### src/rtl/link_status_regs_pkg.sv
// rtl/link_status_regs_pkg.sv - shared definitions for the per-channel link status register block
// Holds register word offsets, STATUS/CONTROL bit positions, the read FSM
// state encoding and the default unmapped-read value.
package link_status_regs_pkg;

  // Register word offsets
  localparam int OFF_STATUS    = 0;
  localparam int OFF_FRAME_ERR = 1;
  localparam int OFF_HARD_ERR  = 2;
  localparam int OFF_SOFT_ERR  = 3;
  localparam int OFF_CHAN_DOWN = 4;
  localparam int OFF_CONTROL   = 5;
  localparam int OFF_SCRATCH   = 6;

  // STATUS bit positions
  localparam int ST_CHANNEL_UP     = 0;
  localparam int ST_LANE_UP        = 1;
  localparam int ST_PLL_NOT_LOCKED = 2;
  localparam int ST_TX_RESETDONE   = 3;
  localparam int ST_RX_RESETDONE   = 4;
  localparam int ST_LINK_RESET     = 5;

  // CONTROL bit positions
  localparam int CTRL_CLR_BIT = 0;
  localparam int CTRL_RST_BIT = 1;
  localparam int CTRL_LB_LSB  = 2;
  localparam int CTRL_LB_MSB  = 4;

  localparam logic [31:0] UNMAPPED_VAL_DEFAULT = 32'hDEADBEEF;

  typedef enum logic [1:0] {
    RD_IDLE  = 2'd0,
    RD_LATCH = 2'd1,
    RD_ACK   = 2'd2
  } rd_state_t;

endpackage

### src/rtl/link_status_regs_edge_sat_counter.sv
// rtl/link_status_regs_edge_sat_counter.sv - rising-edge event counter that saturates at all-ones
// Ports: io_clk, io_clk_resetN (sync, active-low), clr (clear this cycle),
//        in (event level), count (WIDTH-bit saturating count).
module edge_sat_counter #(
  parameter int WIDTH = 16
) (
  input  logic             io_clk,
  input  logic             io_clk_resetN,
  input  logic             clr,
  input  logic             in,
  output logic [WIDTH-1:0] count
);

  logic             in_q;
  logic [WIDTH-1:0] base;

  // Clear takes priority, then a same-cycle edge counts on top of zero.
  always_comb begin
    base = clr ? '0 : count;
  end

  always_ff @(posedge io_clk) begin
    // in_q follows the input even in reset so a level held across reset
    // release is not mistaken for a fresh edge.
    in_q <= in;
    if (!io_clk_resetN) begin
      count <= '0;
    end else if (in && !in_q && (base != '1)) begin
      count <= base + 1'b1;
    end else begin
      count <= base;
    end
  end

endmodule

### src/rtl/link_status_regs.sv
// rtl/link_status_regs.sv - IPbus-side status/counter/control register responder for one Aurora channel
// Ports: io_clk / io_clk_resetN (sync, active-low); io_sel, io_sync, io_addr,
//        io_rd_en, io_wr_en, io_wr_data in; io_rd_data, io_rd_ack out;
//        Aurora error and status levels in; link_reset_req pulse and
//        loopback select out.
module link_status_regs
  import link_status_regs_pkg::*;
#(
  parameter int          CNT_WIDTH    = 16,
  parameter int          ADDR_BITS    = 4,
  parameter logic [31:0] UNMAPPED_VAL = UNMAPPED_VAL_DEFAULT,
  parameter logic [31:0] SCRATCH_INIT = 32'h0
) (
  input  logic        io_clk,
  input  logic        io_clk_resetN,
  input  logic        io_sel,
  input  logic        io_sync,
  input  logic [19:0] io_addr,
  input  logic        io_rd_en,
  input  logic        io_wr_en,
  input  logic [31:0] io_wr_data,
  output logic [31:0] io_rd_data,
  output logic        io_rd_ack,
  input  logic        frame_err,
  input  logic        hard_err,
  input  logic        soft_err,
  input  logic        channel_up,
  input  logic        lane_up,
  input  logic        pll_not_locked,
  input  logic        tx_resetdone,
  input  logic        rx_resetdone,
  input  logic        link_reset,
  output logic        link_reset_req,
  output logic [2:0]  loopback
);

  logic                 mapped;
  logic [ADDR_BITS-1:0] offset;
  logic                 wr_ctrl;
  logic                 wr_scratch;
  logic                 clr_cnt;
  logic                 chan_down;
  logic [CNT_WIDTH-1:0] frame_cnt, hard_cnt, soft_cnt, down_cnt;
  logic [31:0]          scratch;
  logic [31:0]          rd_mux;
  rd_state_t            state;
  logic                 io_sync_q;

  assign mapped     = (io_addr[19:ADDR_BITS] == '0);
  assign offset     = io_addr[ADDR_BITS-1:0];
  assign wr_ctrl    = io_sel && io_wr_en && mapped && (offset == ADDR_BITS'(OFF_CONTROL));
  assign wr_scratch = io_sel && io_wr_en && mapped && (offset == ADDR_BITS'(OFF_SCRATCH));
  // Clear is applied on the write edge itself so counters read zero the
  // cycle after the write, and an edge on that same edge still counts.
  assign clr_cnt    = wr_ctrl && io_wr_data[CTRL_CLR_BIT];
  // Counting rising edges of ~channel_up gives channel-down transitions.
  assign chan_down  = ~channel_up;

  edge_sat_counter #(.WIDTH(CNT_WIDTH)) u_frame_cnt (
    .io_clk(io_clk), .io_clk_resetN(io_clk_resetN), .clr(clr_cnt), .in(frame_err), .count(frame_cnt));
  edge_sat_counter #(.WIDTH(CNT_WIDTH)) u_hard_cnt (
    .io_clk(io_clk), .io_clk_resetN(io_clk_resetN), .clr(clr_cnt), .in(hard_err), .count(hard_cnt));
  edge_sat_counter #(.WIDTH(CNT_WIDTH)) u_soft_cnt (
    .io_clk(io_clk), .io_clk_resetN(io_clk_resetN), .clr(clr_cnt), .in(soft_err), .count(soft_cnt));
  edge_sat_counter #(.WIDTH(CNT_WIDTH)) u_down_cnt (
    .io_clk(io_clk), .io_clk_resetN(io_clk_resetN), .clr(clr_cnt), .in(chan_down), .count(down_cnt));

  always_comb begin
    rd_mux = UNMAPPED_VAL;
    if (mapped) begin
      case (offset)
        ADDR_BITS'(OFF_STATUS): begin
          rd_mux                    = '0;
          rd_mux[ST_CHANNEL_UP]     = channel_up;
          rd_mux[ST_LANE_UP]        = lane_up;
          rd_mux[ST_PLL_NOT_LOCKED] = pll_not_locked;
          rd_mux[ST_TX_RESETDONE]   = tx_resetdone;
          rd_mux[ST_RX_RESETDONE]   = rx_resetdone;
          rd_mux[ST_LINK_RESET]     = link_reset;
        end
        ADDR_BITS'(OFF_FRAME_ERR): rd_mux = 32'(frame_cnt);
        ADDR_BITS'(OFF_HARD_ERR):  rd_mux = 32'(hard_cnt);
        ADDR_BITS'(OFF_SOFT_ERR):  rd_mux = 32'(soft_cnt);
        ADDR_BITS'(OFF_CHAN_DOWN): rd_mux = 32'(down_cnt);
        ADDR_BITS'(OFF_CONTROL): begin
          // Self-clearing bits always read back as zero.
          rd_mux                            = '0;
          rd_mux[CTRL_LB_MSB:CTRL_LB_LSB]   = loopback;
        end
        ADDR_BITS'(OFF_SCRATCH):   rd_mux = scratch;
        default:                   rd_mux = UNMAPPED_VAL;
      endcase
    end
  end

  // Write side runs independently of the read FSM.
  always_ff @(posedge io_clk) begin
    if (!io_clk_resetN) begin
      link_reset_req <= 1'b0;
      loopback       <= 3'b000;
      scratch        <= SCRATCH_INIT;
    end else begin
      link_reset_req <= wr_ctrl && io_wr_data[CTRL_RST_BIT];
      if (wr_ctrl) begin
        loopback <= io_wr_data[CTRL_LB_MSB:CTRL_LB_LSB];
      end
      if (wr_scratch) begin
        scratch <= io_wr_data;
      end
    end
  end

  // Read FSM: one snapshot and one ack per io_sync rising edge.
  always_ff @(posedge io_clk) begin
    if (!io_clk_resetN) begin
      state      <= RD_IDLE;
      io_rd_ack  <= 1'b0;
      io_rd_data <= 32'h0;
      io_sync_q  <= 1'b0;
    end else begin
      io_sync_q <= io_sync;
      case (state)
        RD_IDLE: begin
          if (io_sync && !io_sync_q && io_rd_en && io_sel) begin
            state <= RD_LATCH;
          end
        end
        RD_LATCH: begin
          if (!io_sync) begin
            state <= RD_IDLE;
          end else begin
            io_rd_data <= rd_mux;
            io_rd_ack  <= 1'b1;
            state      <= RD_ACK;
          end
        end
        RD_ACK: begin
          if (!io_sync) begin
            io_rd_ack <= 1'b0;
            state     <= RD_IDLE;
          end
        end
        default: begin
          io_rd_ack <= 1'b0;
          state     <= RD_IDLE;
        end
      endcase
    end
  end

endmodule

### config.mk
export PLATFORM = ihp-sg13g2
export DESIGN_NAME = link_status_regs
export DESIGN_NICKNAME = d
export VERILOG_FILES = /design/src/rtl/link_status_regs_pkg.sv /design/src/rtl/link_status_regs_edge_sat_counter.sv /design/src/rtl/link_status_regs.sv
export SDC_FILE = /design/constraint.sdc
export NUM_CORES = 1
export LEC_CHECK = 0
export BUFFER_PORTS_ARGS = -buffer_cell sg13g2_buf_2
export CAP_MARGIN = 10
export CORE_UTILIZATION = 45
export DETAILED_ROUTE_END_ITERATION = 16
export MAX_ROUTING_LAYER = Metal4
export PLACE_DENSITY = 0.69
export SLEW_MARGIN = 0
export SYNTH_ARGS = -nofsm -noshare
export SYNTH_HDL_FRONTEND = slang
export SYNTH_HIERARCHICAL = 1
export SYNTH_SLANG_ARGS = --single-unit
### constraint.sdc
create_clock -name io_clk -period 4.4 [get_ports io_clk]
set_input_delay 0.22 -clock io_clk [delete_from_list [all_inputs] [get_ports io_clk]]
set_output_delay 0.22 -clock io_clk [all_outputs]
set_load 0.02 [all_outputs]
==> results_tabular.tex, run 1 <==
\begin{tabular}{lr}
\hline
Metric & Value \\
\hline
\multicolumn{2}{l}{\textbf{Status}} \\
\quad Result of the run & complete, but fails checks \\
\quad Violations in the final reports & fanout limit \\
\multicolumn{2}{l}{\textbf{Timing}} \\
\quad Ratio of final minimum period to clock period & 0.4679 \\
\quad Max transition margin & 0.8600 \\
\quad Number of max-fanout violations in the final report & 1 \\
\quad Setup repair after global routing missed its margin & no \\
\quad Setup skew after layout & 5.688 ps \\
\quad Final setup violation count & 0 \\
\quad Final count of hold timing violations & 0 \\
\quad Final setup TNS & 0 ps \\
\quad Slew at the pin closest to its max-slew limit & 351.0 ps \\
\quad Worst Hold Slack & 22.35 ps \\
\quad Top achievable clock speed & 0.4857 GHz \\
\quad Min cycle time layout & 2059 ps \\
\quad Number of pins exceeding their max-slew limit in the final report & 0 \\
\multicolumn{2}{l}{\textbf{Drt}} \\
\quad Metal4 WL & 1063 um \\
\quad Sum of routed wire segments on Metal2 & 15770 um \\
\quad Wirelength, routed & 31280 um \\
\quad DRC violation count after routing & 0 \\
\quad Number of vias after detailed routing & 7063 \\
\quad Number of violations reported at the end of detailed-routing iteration 0 & 426 \\
\quad Routed length per placed instance & 26.13 um \\
\quad Post-route ant nets & 0 \\
\quad Via count normalized by instance count & 5.901 \\
\quad Length of routed Metal3 wiring & 14450 um \\
\quad Detailed Routing Iterations Pass 1 & 5 \\
\multicolumn{2}{l}{\textbf{Setup path}} \\
\quad Top delay family on crit path & simple AND/OR/NAND/NOR gates \\
\quad Most frequent CP cell & sg13g2\_buf\_1 \\
\quad Kind of capture point of the worst setup path & register \\
\quad Type of element launching the critical path & input pin \\
\quad Buffers plus inverters on the worst setup path & 3 \\
\quad Crit-path cells & buf\_2 -> nor2b\_2 -> nand2\_1 -> nor4\_2 -> and2\_1 -> buf\_1 -> buf\_1 -> nand3b\_1 -> or2\_1 -> and4\_1 -> nand4\_1 -> a221oi\_1 \\
\quad Max incr delay on CP & 260 ps \\
\quad Maximum net fanout on the critical path & 8 \\
\quad Arrival time reported for the critical path endpoint & 2290 ps \\
\quad Cell at the slowest stage of the critical path & sg13g2\_nor4\_2 \\
\quad Worst Path Required & 4630 ps \\
\quad Crit Path Class & in2reg \\
\multicolumn{2}{l}{\textbf{Synthesis}} \\
\quad Post-Syn Area per Cell & 16.88 um2 \\
\quad Cells after synthesis & 854 \\
\quad Unique cell type count in the Yosys netlist & 37 \\
\quad Post-synthesis sequential element count & 140 \\
\quad Count of synthesis-stage warnings from yosys & 7 \\
\quad Post-synthesis instance area & 0.01441 mm2 \\
\quad Sequential-to-total area share from yosys stat & 0.4759 \\
\multicolumn{2}{l}{\textbf{Power}} \\
\quad Maximum VDD drop & 3726 uV \\
\quad Power Dens Cells & 188.7 mW/mm2 \\
\quad LEAKAGE & 904.3 nW \\
\quad Final Total Pwr & 3.406 mW \\
\multicolumn{2}{l}{\textbf{Clock network}} \\
\quad Library cell used as clock root buffer & sg13g2\_buf\_8 \\
\quad Hold-fix buffers, CTS & 8 \\
\quad Clock transition at path regs & 20 ps \\
\quad Clock tree from TritonCTS & done \\
\quad Post-CTS setup buffer count & 0 \\
\quad Clk Latency, worst-skew pair & 370 ps \\
\quad H-tree Lvls & 5 \\
\quad Max Root-Sink Buffers & 3 \\
\quad CTS Sinks & 140 \\
\quad Number of cells upsized or downsized after cts & 0 \\
\quad Number of CTS-inserted buffers & 49 \\
\multicolumn{2}{l}{\textbf{Placed design}} \\
\quad RePlAce Congestion & 0.7074 \\
\quad Estimated wirelength of the detail-placed design & 24700 um \\
\quad Area of placed instances & 0.01614 mm2 \\
\quad Input/output buffers & 103 \\
\multicolumn{2}{l}{\textbf{Finish}} \\
\quad Cell area after layout & 0.01806 mm2 \\
\quad Number of diodes added for antenna fixing & 0 \\
\quad Proportion of layout cells with a drive suffix above 1 & 0.2155 \\
\quad P\&R area growth vs syn & 25.28\% \\
\quad Net count reported at finish & 1254 \\
\multicolumn{2}{l}{\textbf{GRT}} \\
\quad Antenna violations before repair & 0 \\
\quad Wire length of the first global-routing pass & 48100 um \\
\quad Total gr overflow & 0 \\
\quad GR Util All Layers & 0.1268 \\
\quad Via count of the first global-routing pass & 7346 \\
\quad Maximum number of pins on one net before global-route repair & 17 \\
\multicolumn{2}{l}{\textbf{Job}} \\
\quad Max Cap Viol & 0 \\
\multicolumn{2}{l}{\textbf{Floorplan}} \\
\quad Standard-cell rows & 46 \\
\quad Effective utilization at floorplan & 0.4642 \\
\quad Width of the die & 214.0 um \\
\quad CORE AREA & 0.03105 mm2 \\
\quad Inserted tap cell count & 0 \\
\quad Ports & 104 \\
\quad Die footprint & 0.04578 mm2 \\
\quad Die Span Y & 214.0 um \\
\multicolumn{2}{l}{\textbf{Hold path}} \\
\quad Worst min path class & in2reg \\
\hline
\end{tabular}
logic make-up (layout without fill, tap and decap cells):
| group | after synthesis | count (layout) | share of synthesized area |
|---|---|---|---|
| buffers and inverters | 62 | 270 | 0.05213 |
| AO/OA/AOI/OAI | 214 | 214 | 0.1599 |
| multiplexers | 12 | 12 | 0.01511 |
| flip-flops | 140 | 140 | 0.4759 |
| XOR/XNOR | 1 | 1 | 0.001007 |
| AND/OR/NAND/NOR | 420 | 420 | 0.2934 |
| other | 5 | 140 | 0.002518 |
layout by cell type, fill, tap and decap left out, types with 36 or more instances in the layout:
master	synthesis	layout
sg13g2_o21ai_1	53	53
sg13g2_inv_1	27	39
sg13g2_a21oi_2	46	46
sg13g2_tiehi	5	140
sg13g2_nand2_1	63	63
sg13g2_nor2_1	42	42
sg13g2_dfrbpq_1	140	140
sg13g2_buf_1	16	58
sg13g2_nand2_2	36	36
sg13g2_a21oi_1	72	72
sg13g2_nand2b_1	45	45
sg13g2_buf_2	5	103
sg13g2_nand4_1	44	44
path summary, 6_finish.rpt:
| kind | from | endpoint | slack [ps] | depth (start not counted) |
|---|---|---|---|---|
| worst min register to register | io_sync_q | state[0] | 240 | 1 |
| worst max register to register | state[0] | io_rd_data[21] | 2720 | 8 |
| worst min-delay path | io_rd_en | state[0] | 20 | 3 |
| worst max-delay path | io_addr[0] | u_down_cnt/count[13] | 2340 | 12 |
power by group:
part / internal, mW / switching [mW] / total [mW]
clock network: 1.08 / 0.466 / 1.55
logic: 0.0455 / 0.0675 / 0.113
registers: 1.74 / 0.00606 / 1.74
total: 2.87 / 0.540 / 3.41
cell type report:
class                           count  area, um2
Sequential cell                   140       6858
Tie cell                          140       1016
Clock inverter                     12      65.32
Timing Repair Buffer              182       1698
Multi-Input combinational cell    647       6766
Fill cell                        1717      12990
Clock buffer                       49       1504
Inverter                           27      147.0
sequential cells by signal (all words and copies together), names as in the netlist:
| signal | count |
|---|---|
| u_soft_cnt/in_q | 1 |
| io_rd_data | 32 |
| loopback | 3 |
| io_rd_ack | 1 |
| u_down_cnt/count | 16 |
| u_hard_cnt/in_q | 1 |
| u_down_cnt/in_q | 1 |
| io_sync_q | 1 |
| u_soft_cnt/count | 16 |
| u_hard_cnt/count | 16 |
| u_frame_cnt/count | 16 |
| u_frame_cnt/in_q | 1 |
| state | 2 |
| scratch | 32 |
| link_reset_req | 1 |
per-layer routing:
metal / GRT usage / share of wire / up-vias
Metal5: - / 0 / -
Metal4: 0.001640 / 0.034 / 0
Metal3: 0.1544 / 0.46 / 182
Metal2: 0.2167 / 0.50 / 3158
Metal1: - / - / 3723
cell usage after synthesis (all sizes together):
cell	n	area, um2
inv	27	147.0
nand3	14	127.0
nor2	43	315.7
and4	12	181.4
or3	8	101.6
and2	20	181.4
nor2b	28	279.4
o21ai	53	480.8
dfrbpq	140	6858
a21oi	118	1321
nand4	44	479.0
nand2b	45	408.2
nand3b	24	304.8
a221oi	8	116.1
mux2	12	217.7
or2	13	117.9
buf	35	604.2
nand2	99	849.1
a21o	4	50.80
a22oi	31	336.3
xnor2	1	14.52
nor3	32	297.6
tiehi	5	36.29
and3	20	254.0
or4	4	58.06
nor4	14	272.2
through the flow:
stage	util	instances	setup slack, ps
floorplan	-	989	2465
global placement	0.5199	1115	2086
detailed placement	0.5199	1115	2002
CTS	0.5747	1184	2378
global route	0.5815	1197	2141
finish	0.5815	1197	2341
worst min-delay path, stage by stage:
cell and delay [ps]:
sg13g2_buf_2 60, sg13g2_nand3b_1 40, sg13g2_nor4_1 30
(Power assumes the default switching activity.)
==> run 2: changes to the inputs <==
- PLACE_DENSITY: 0.69 -> 0.72
- clock period: 4.4 -> 1.8 ns (I/O delays scaled with it)
==> run 2 against run 1 <==
  * Largest power group unchanged
  * Worst hold slack better by 39 ps
  * Sequential share of layout area down 0.80 points
  * The run still ends with fanout limit unresolved
  * Global-route usage up 0.46 points
  * Cell area up 2.2%
==> results_tabular.tex, run 2 (synthesis gave the netlist of run 1 again) <==
\begin{tabular}{lr}
\hline
Metric & Value \\
\hline
\multicolumn{2}{l}{\textbf{Status}} \\
\quad Result of the run & complete, but fails checks (unchanged) \\
\quad Violations in the final reports & fanout limit (unchanged) \\
\multicolumn{2}{l}{\textbf{Hold path}} \\
\quad Worst Hold Depth & 4 (was 3) \\
\quad Worst min path class & in2reg (unchanged) \\
\multicolumn{2}{l}{\textbf{Clock network}} \\
\quad Max Root-Sink Buffers & 3 (unchanged) \\
\quad Post-CTS setup buffer count & 0 (unchanged) \\
\quad CTS Sinks & 140 (unchanged) \\
\quad Library cell used as clock root buffer & sg13g2\_buf\_8 (unchanged) \\
\quad H-tree Lvls & 5 (unchanged) \\
\quad Hold-fix buffers, CTS & 41 (was 8) \\
\quad Number of CTS-inserted buffers & 49 (unchanged) \\
\quad Clock transition at path regs & 30 ps (was 20 ps) \\
\quad Clk Latency, worst-skew pair & 370 ps (about the same) \\
\quad Clock tree from TritonCTS & done (unchanged) \\
\quad Number of cells upsized or downsized after cts & 0 (unchanged) \\
\multicolumn{2}{l}{\textbf{Timing}} \\
\quad Final setup TNS & 0 ps (unchanged) \\
\quad Final setup violation count & 0 (unchanged) \\
\quad Number of pins exceeding their max-slew limit in the final report & 0 (unchanged) \\
\quad Slew at the pin closest to its max-slew limit & 314.6 ps (was 351.0 ps) \\
\quad Min cycle time layout & 1468 ps \\
\quad Number of max-fanout violations in the final report & 1 (unchanged) \\
\quad Setup repair after global routing missed its margin & no (unchanged) \\
\quad Top achievable clock speed & 0.6812 GHz \\
\quad Max transition margin & 0.8745 (was 0.8600) \\
\quad Setup skew after layout & 7.878 ps (was 5.688 ps) \\
\quad Final count of hold timing violations & 0 (unchanged) \\
\quad Ratio of final minimum period to clock period & 0.8155 \\
\quad Final worst-path setup slack & 332.0 ps (was 2341 ps) \\
\multicolumn{2}{l}{\textbf{Floorplan}} \\
\quad CORE AREA & 0.03105 mm2 (unchanged) \\
\quad Effective utilization at floorplan & 0.4642 (unchanged) \\
\quad Width of the die & 214.0 um (unchanged) \\
\quad Inserted tap cell count & 0 (unchanged) \\
\quad Standard-cell rows & 46 (unchanged) \\
\quad Ports & 104 (unchanged) \\
\quad Die footprint & 0.04578 mm2 (unchanged) \\
\quad Die Span Y & 214.0 um (unchanged) \\
\multicolumn{2}{l}{\textbf{Placed design}} \\
\quad Input/output buffers & 103 (unchanged) \\
\quad RePlAce Congestion & 0.6963 (was 0.7074) \\
\quad Post-placement setup slack & -2.771 ps (was 2002 ps) \\
\quad Estimated wirelength of the detail-placed design & 24530 um (was 24700 um) \\
\quad Area of placed instances & 0.01620 mm2 (was 0.01614 mm2) \\
\multicolumn{2}{l}{\textbf{Setup path}} \\
\quad Crit-path cells & dlygate4sd3\_1 -> buf\_2 -> and2\_2 -> buf\_2 -> nand2b\_1 -> nor3\_1 -> and4\_1 -> nand4\_1 -> a221oi\_1 (was buf\_2 -> nor2b\_2 -> nand2\_1 -> nor4\_2 -> and2\_1 -> buf\_1 -> buf\_1 -> nand3b\_1 -> or2\_1 -> and4\_1 -> nand4\_1 -> a221oi\_1) \\
\quad Cells on worst reg2reg path & 6 (was 8) \\
\quad Kind of capture point of the worst setup path & register (unchanged) \\
\quad Type of element launching the critical path & input pin (unchanged) \\
\quad Crit Path Class & in2reg (unchanged) \\
\quad Maximum net fanout on the critical path & 8 (unchanged) \\
\quad Cell at the slowest stage of the critical path & sg13g2\_dlygate4sd3\_1 (was sg13g2\_nor4\_2) \\
\quad Worst Path Required & 2030 ps (was 4630 ps) \\
\quad Most frequent CP cell & sg13g2\_buf\_2 (was sg13g2\_buf\_1) \\
\quad Max incr delay on CP & 370 ps (was 260 ps) \\
\quad Arrival time reported for the critical path endpoint & 1700 ps (was 2290 ps) \\
\multicolumn{2}{l}{\textbf{Power}} \\
\quad LEAKAGE & 887.4 nW (was 904.3 nW) \\
\quad Final Total Pwr & 8.359 mW (was 3.406 mW) \\
\quad Maximum VDD drop & 7332 uV (was 3726 uV) \\
\quad Power Dens Cells & 453.2 mW/mm2 (was 188.7 mW/mm2) \\
\multicolumn{2}{l}{\textbf{Finish}} \\
\quad Most used cells in the layout excluding fill and tap cells & sg13g2\_dfrbpq\_1, sg13g2\_tiehi, sg13g2\_buf\_2 (unchanged) \\
\quad Cell area after layout & 0.01844 mm2 (was 0.01806 mm2) \\
\quad Net count reported at finish & 1281 (was 1254) \\
\quad P\&R area growth vs syn & 27.97\% (was 25.28\%) \\
\quad Number of diodes added for antenna fixing & 0 (unchanged) \\
\quad Fill count & 1676 (was 1717) \\
\quad Proportion of layout cells with a drive suffix above 1 & 0.2157 (was 0.2155) \\
\quad Top flop regs & io\_rd\_data: 32 flops, scratch: 32 flops (unchanged) \\
\multicolumn{2}{l}{\textbf{GRT}} \\
\quad Via count of the first global-routing pass & 7484 (was 7346) \\
\quad Total gr overflow & 0 (unchanged) \\
\quad GR Util All Layers & 0.1313 (was 0.1268) \\
\quad Maximum number of pins on one net before global-route repair & 17 (unchanged) \\
\quad Wire length of the first global-routing pass & 49820 um (was 48100 um) \\
\quad Antenna violations before repair & 0 (unchanged) \\
\multicolumn{2}{l}{\textbf{Drt}} \\
\quad DRC violation count after routing & 0 (unchanged) \\
\quad Via count normalized by instance count & 5.986 (was 5.901) \\
\quad Post-route ant nets & 0 (unchanged) \\
\quad Routed length per placed instance & 26.53 um (was 26.13 um) \\
\quad Wirelength, routed & 32480 um (was 31280 um) \\
\quad Detailed Routing Iterations Pass 1 & 5 (unchanged) \\
\quad Number of violations reported at the end of detailed-routing iteration 0 & 396 (was 426) \\
\quad Number of vias after detailed routing & 7327 (was 7063) \\
\multicolumn{2}{l}{\textbf{Job}} \\
\quad Max Cap Viol & 0 (unchanged) \\
\hline
\end{tabular}
[run 2: changes by cell type in the layout (fill, tap and decap cells not counted)]
| cell | change |
|---|---|
| sg13g2_dlygate4sd3_1 | +20 |
| sg13g2_buf_2 | +5 |
| sg13g2_buf_1 | +2 |
| sg13g2_and2_1 | -1 |
| sg13g2_and2_2 | +1 |
[run 2: area by class of cell]
class,count,area (um2),area share
multi-input combinational,647,6768,0.3669
inverter,27,147.0,0.007968
timing repair buffer,209,2085,0.1130
clock inverter,12,65.32,0.003542
tie,140,1016,0.05509
sequential,140,6858,0.3719
clock buffer,49,1504,0.08155
[run 2: power by group]
group,internal [mW],switching [mW],total (mW)
clock network,2.65,1.14,3.79
logic,0.135,0.172,0.307
registers,4.24,0.0159,4.26
[run 2: path summary, 6_finish.rpt]
check,startpoint,endpoint,slack [ps]
setup reg to reg,state[0],io_rd_data[23],340
setup / recovery,io_wr_data[0],u_soft_cnt/count[13],330
hold / removal,io_addr[3],io_rd_data[2],60
hold reg to reg,scratch[19],io_rd_data[19],300
[run 2: stage by stage]
| stage | std cells | hold WS (ps) | utilization |
|---|---|---|---|
| floorplan | 989 | 122.2 | - |
| finish | 1224 | 61.16 | 0.5940 |
| CTS | 1224 | 20.19 | 0.5940 |
| detailed placement | 1122 | 195.3 | 0.5219 |
| global placement | 1122 | 193.3 | 0.5219 |
| global route | 1224 | 42.87 | 0.5940 |
[run 2: metal layers]
metal	vias up	part of all wire	routed length (um)	global-route usage
Metal1	3773	-	-	-
Metal2	3364	0.53	17290	0.2395
Metal3	190	0.43	14090	0.1492
Metal4	0	0.034	1091	0.0003858
Metal5	-	0	0	-
[run 2: critical path, delay by kind of cell]
kind            cells  cell delay [ps]
simple gates        5              840
buf+inv             3              590
compound gates      1              160
==> run 3: changes to the inputs <==
- PLACE_DENSITY: 0.72 -> 0.69
- clock period: 1.8 -> 1.45 ns (I/O delays scaled with it)
==> run 3 against run 2 <==
  * Critical path type unchanged
  * Die area unchanged
  * Non-clock buffer count up 71
  * The run still ends with fanout limit unresolved
  * Sequential share of layout area down 1.2 points
  * Clock skew about the same
  * Total power up 24%
  * Clock power up 24%
  * Combinational power up 27%
  * Highest routed layer unchanged
  * Core utilization up 2.0 points
  * Count of clock-buffer cells in the layout unchanged
  * Cell area up 3.4%
  * Sequential cell count unchanged
  * Largest power group unchanged
==> results_tabular.tex, run 3 (synthesis gave the netlist of run 1 again) <==
\begin{tabular}{lr}
\hline
Metric & Value \\
\hline
\multicolumn{2}{l}{\textbf{Drt}} \\
\quad Number of vias after detailed routing & 7460 (was 7327) \\
\quad DRC violation count after routing & 0 (unchanged) \\
\quad Wirelength, routed & 32820 um (was 32480 um) \\
\quad Post-route ant nets & 0 (unchanged) \\
\quad Number of violations reported at the end of detailed-routing iteration 0 & 343 (was 396) \\
\quad Via count normalized by instance count & 5.761 (was 5.986) \\
\quad Routed length per placed instance & 25.34 um (was 26.53 um) \\
\quad Detailed Routing Iterations Pass 1 & 5 (unchanged) \\
\multicolumn{2}{l}{\textbf{Timing}} \\
\quad Number of pins exceeding their max-slew limit in the final report & 0 (unchanged) \\
\quad Ratio of final minimum period to clock period & 0.9587 \\
\quad Worst Hold Slack & 155.6 ps (was 61.16 ps) \\
\quad Min cycle time layout & 1390 ps \\
\quad Top achievable clock speed & 0.7194 GHz \\
\quad Final worst-path setup slack & 59.94 ps (was 332.0 ps) \\
\quad Setup skew after layout & 8.171 ps (was 7.878 ps) \\
\quad Max transition margin & 0.8351 (was 0.8745) \\
\quad Final setup violation count & 0 (unchanged) \\
\quad Setup repair after global routing missed its margin & no (unchanged) \\
\quad Number of max-fanout violations in the final report & 1 (unchanged) \\
\quad Final count of hold timing violations & 0 (unchanged) \\
\quad Slew at the pin closest to its max-slew limit & 413.4 ps (was 314.6 ps) \\
\multicolumn{2}{l}{\textbf{Placed design}} \\
\quad Area of placed instances & 0.01684 mm2 (was 0.01620 mm2) \\
\quad Estimated wirelength of the detail-placed design & 25580 um (was 24530 um) \\
\quad RePlAce Congestion & 0.7092 (was 0.6963) \\
\quad Post-placement setup slack & -177.1 ps (was -2.771 ps) \\
\quad Input/output buffers & 103 (unchanged) \\
\multicolumn{2}{l}{\textbf{Finish}} \\
\quad Top flop regs & io\_rd\_data: 32 flops, scratch: 32 flops (unchanged) \\
\quad Cell area after layout & 0.01907 mm2 (was 0.01844 mm2) \\
\quad Final design utilization & 0.6141 (was 0.5940) \\
\quad Net count reported at finish & 1352 (was 1281) \\
\quad P\&R area growth vs syn & 32.30\% (was 27.97\%) \\
\quad Number of diodes added for antenna fixing & 0 (unchanged) \\
\quad Most used cells in the layout excluding fill and tap cells & sg13g2\_dfrbpq\_1, sg13g2\_tiehi, sg13g2\_buf\_2 (unchanged) \\
\quad Proportion of layout cells with a drive suffix above 1 & 0.2193 (was 0.2157) \\
\quad Fill count & 1645 (was 1676) \\
\multicolumn{2}{l}{\textbf{Setup path}} \\
\quad Max incr delay on CP & 360 ps (was 370 ps) \\
\quad Crit Path Class & in2reg (unchanged) \\
\quad Count of cell instances traversed by the critical path & 10 (was 9) \\
\quad Worst Path Required & 1670 ps (was 2030 ps) \\
\quad Kind of capture point of the worst setup path & register (unchanged) \\
\quad Crit-path cells & dlygate4sd3\_1 -> buf\_2 -> and2\_2 -> buf\_8 -> buf\_2 -> nor2b\_2 -> and4\_2 -> and4\_1 -> nand4\_1 -> a221oi\_1 (was dlygate4sd3\_1 -> buf\_2 -> and2\_2 -> buf\_2 -> nand2b\_1 -> nor3\_1 -> and4\_1 -> nand4\_1 -> a221oi\_1) \\
\quad Buffers plus inverters on the worst setup path & 4 (was 3) \\
\quad Most frequent CP cell & sg13g2\_buf\_2 (unchanged) \\
\quad Arrival time reported for the critical path endpoint & 1610 ps (was 1700 ps) \\
\quad Type of element launching the critical path & input pin (unchanged) \\
\quad Cell at the slowest stage of the critical path & sg13g2\_dlygate4sd3\_1 (unchanged) \\
\quad Top delay family on crit path & simple AND/OR/NAND/NOR gates (unchanged) \\
\quad Maximum net fanout on the critical path & 8 (unchanged) \\
\quad Cells on worst reg2reg path & 6 (unchanged) \\
\multicolumn{2}{l}{\textbf{Clock network}} \\
\quad Clock tree from TritonCTS & done (unchanged) \\
\quad Library cell used as clock root buffer & sg13g2\_buf\_8 (unchanged) \\
\quad Max Root-Sink Buffers & 3 (unchanged) \\
\quad Clock transition at path regs & 20 ps (was 30 ps) \\
\quad CTS Sinks & 140 (unchanged) \\
\quad Number of CTS-inserted buffers & 49 (unchanged) \\
\quad Clk Latency, worst-skew pair & 370 ps (about the same) \\
\quad H-tree Lvls & 5 (unchanged) \\
\multicolumn{2}{l}{\textbf{Power}} \\
\quad LEAKAGE & 860.7 nW (was 887.4 nW) \\
\quad Maximum VDD drop & 11060 uV (was 7332 uV) \\
\quad Power Dens Cells & 543.9 mW/mm2 (was 453.2 mW/mm2) \\
\multicolumn{2}{l}{\textbf{GRT}} \\
\quad Via count of the first global-routing pass & 7678 (was 7484) \\
\quad GR Util All Layers & 0.1319 (was 0.1313) \\
\quad Total gr overflow & 0 (unchanged) \\
\quad Antenna violations before repair & 0 (unchanged) \\
\quad Maximum number of pins on one net before global-route repair & 17 (unchanged) \\
\quad Wire length of the first global-routing pass & 50540 um (was 49820 um) \\
\multicolumn{2}{l}{\textbf{Floorplan}} \\
\quad Width of the die & 214.0 um (unchanged) \\
\quad Effective utilization at floorplan & 0.4642 (unchanged) \\
\quad Die footprint & 0.04578 mm2 (unchanged) \\
\quad Inserted tap cell count & 0 (unchanged) \\
\quad Die Span Y & 214.0 um (unchanged) \\
\quad Standard-cell rows & 46 (unchanged) \\
\quad CORE AREA & 0.03105 mm2 (unchanged) \\
\quad Ports & 104 (unchanged) \\
\multicolumn{2}{l}{\textbf{Status}} \\
\quad Violations in the final reports & fanout limit (unchanged) \\
\quad Result of the run & complete, but fails checks (unchanged) \\
\multicolumn{2}{l}{\textbf{Job}} \\
\quad Max Cap Viol & 0 (unchanged) \\
\multicolumn{2}{l}{\textbf{Hold path}} \\
\quad Worst Hold Depth & 5 (was 4) \\
\quad Worst min path class & in2reg (unchanged) \\
\hline
\end{tabular}
==> run 3: worst reg2reg max path: cells and delay by family, from the launching register on <==
kind,cells,stage delay (ps)
AOI/OAI and AO/OA,2,230
buffers and inverters,1,80
and+or+nand+nor,3,660
DFF,1,240
==> run 3: path summary, 6_finish.rpt <==
kind	from	endpoint	slack (ps)
max	io_wr_data[0]	u_hard_cnt/count[13]	60
min	rx_resetdone	io_rd_data[4]	160
max reg2reg	u_frame_cnt/count[7]	u_frame_cnt/count[14]	110
min reg2reg	io_sync_q	state[0]	250
==> run 3: report_power, final <==
| group | internal [mW] | switching, mW | total (mW) |
|---|---|---|---|
| combinational | 0.175 | 0.216 | 0.391 |
| sequential | 5.27 | 0.0195 | 5.29 |
| clock | 3.29 | 1.40 | 4.69 |
==> run 3: per-stage QoR <==
stage | std cells | TNS, ps | power, mW
after floorplan | 989 | -2516 | 5.495
after global placement | 1195 | -1912 | 5.639
after detailed placement | 1195 | -4726 | 5.644
after CTS | 1297 | 0 | 10.40
after global routing | 1295 | 0 | 10.65
final | 1295 | 0 | 10.37
==> run 3: metal layers <==
layer   wire (um)  track usage
Metal2      17100       0.2337
Metal3      14610       0.1538
Metal4       1110     0.002218
Metal5          0            -
==> run 3: layout make-up <==
cell class,count,area [um2],share of cell area
Timing Repair Buffer,280,2705,0.1419
Clock buffer,49,1504,0.07889
Sequential cell,140,6858,0.3597
Multi-Input combinational cell,647,6771,0.3551
Tie cell,140,1016,0.05329
Clock inverter,12,65.32,0.003426
Inverter,27,147.0,0.007708
==> run 3: what timing repair did <==
action	4_1_cts	5_1_grt
endpoints found under the hold margin	48	0
hold buffers	41	0
endpoints found under the setup margin	0	5
resized for setup	0	1
setup buffers	0	0
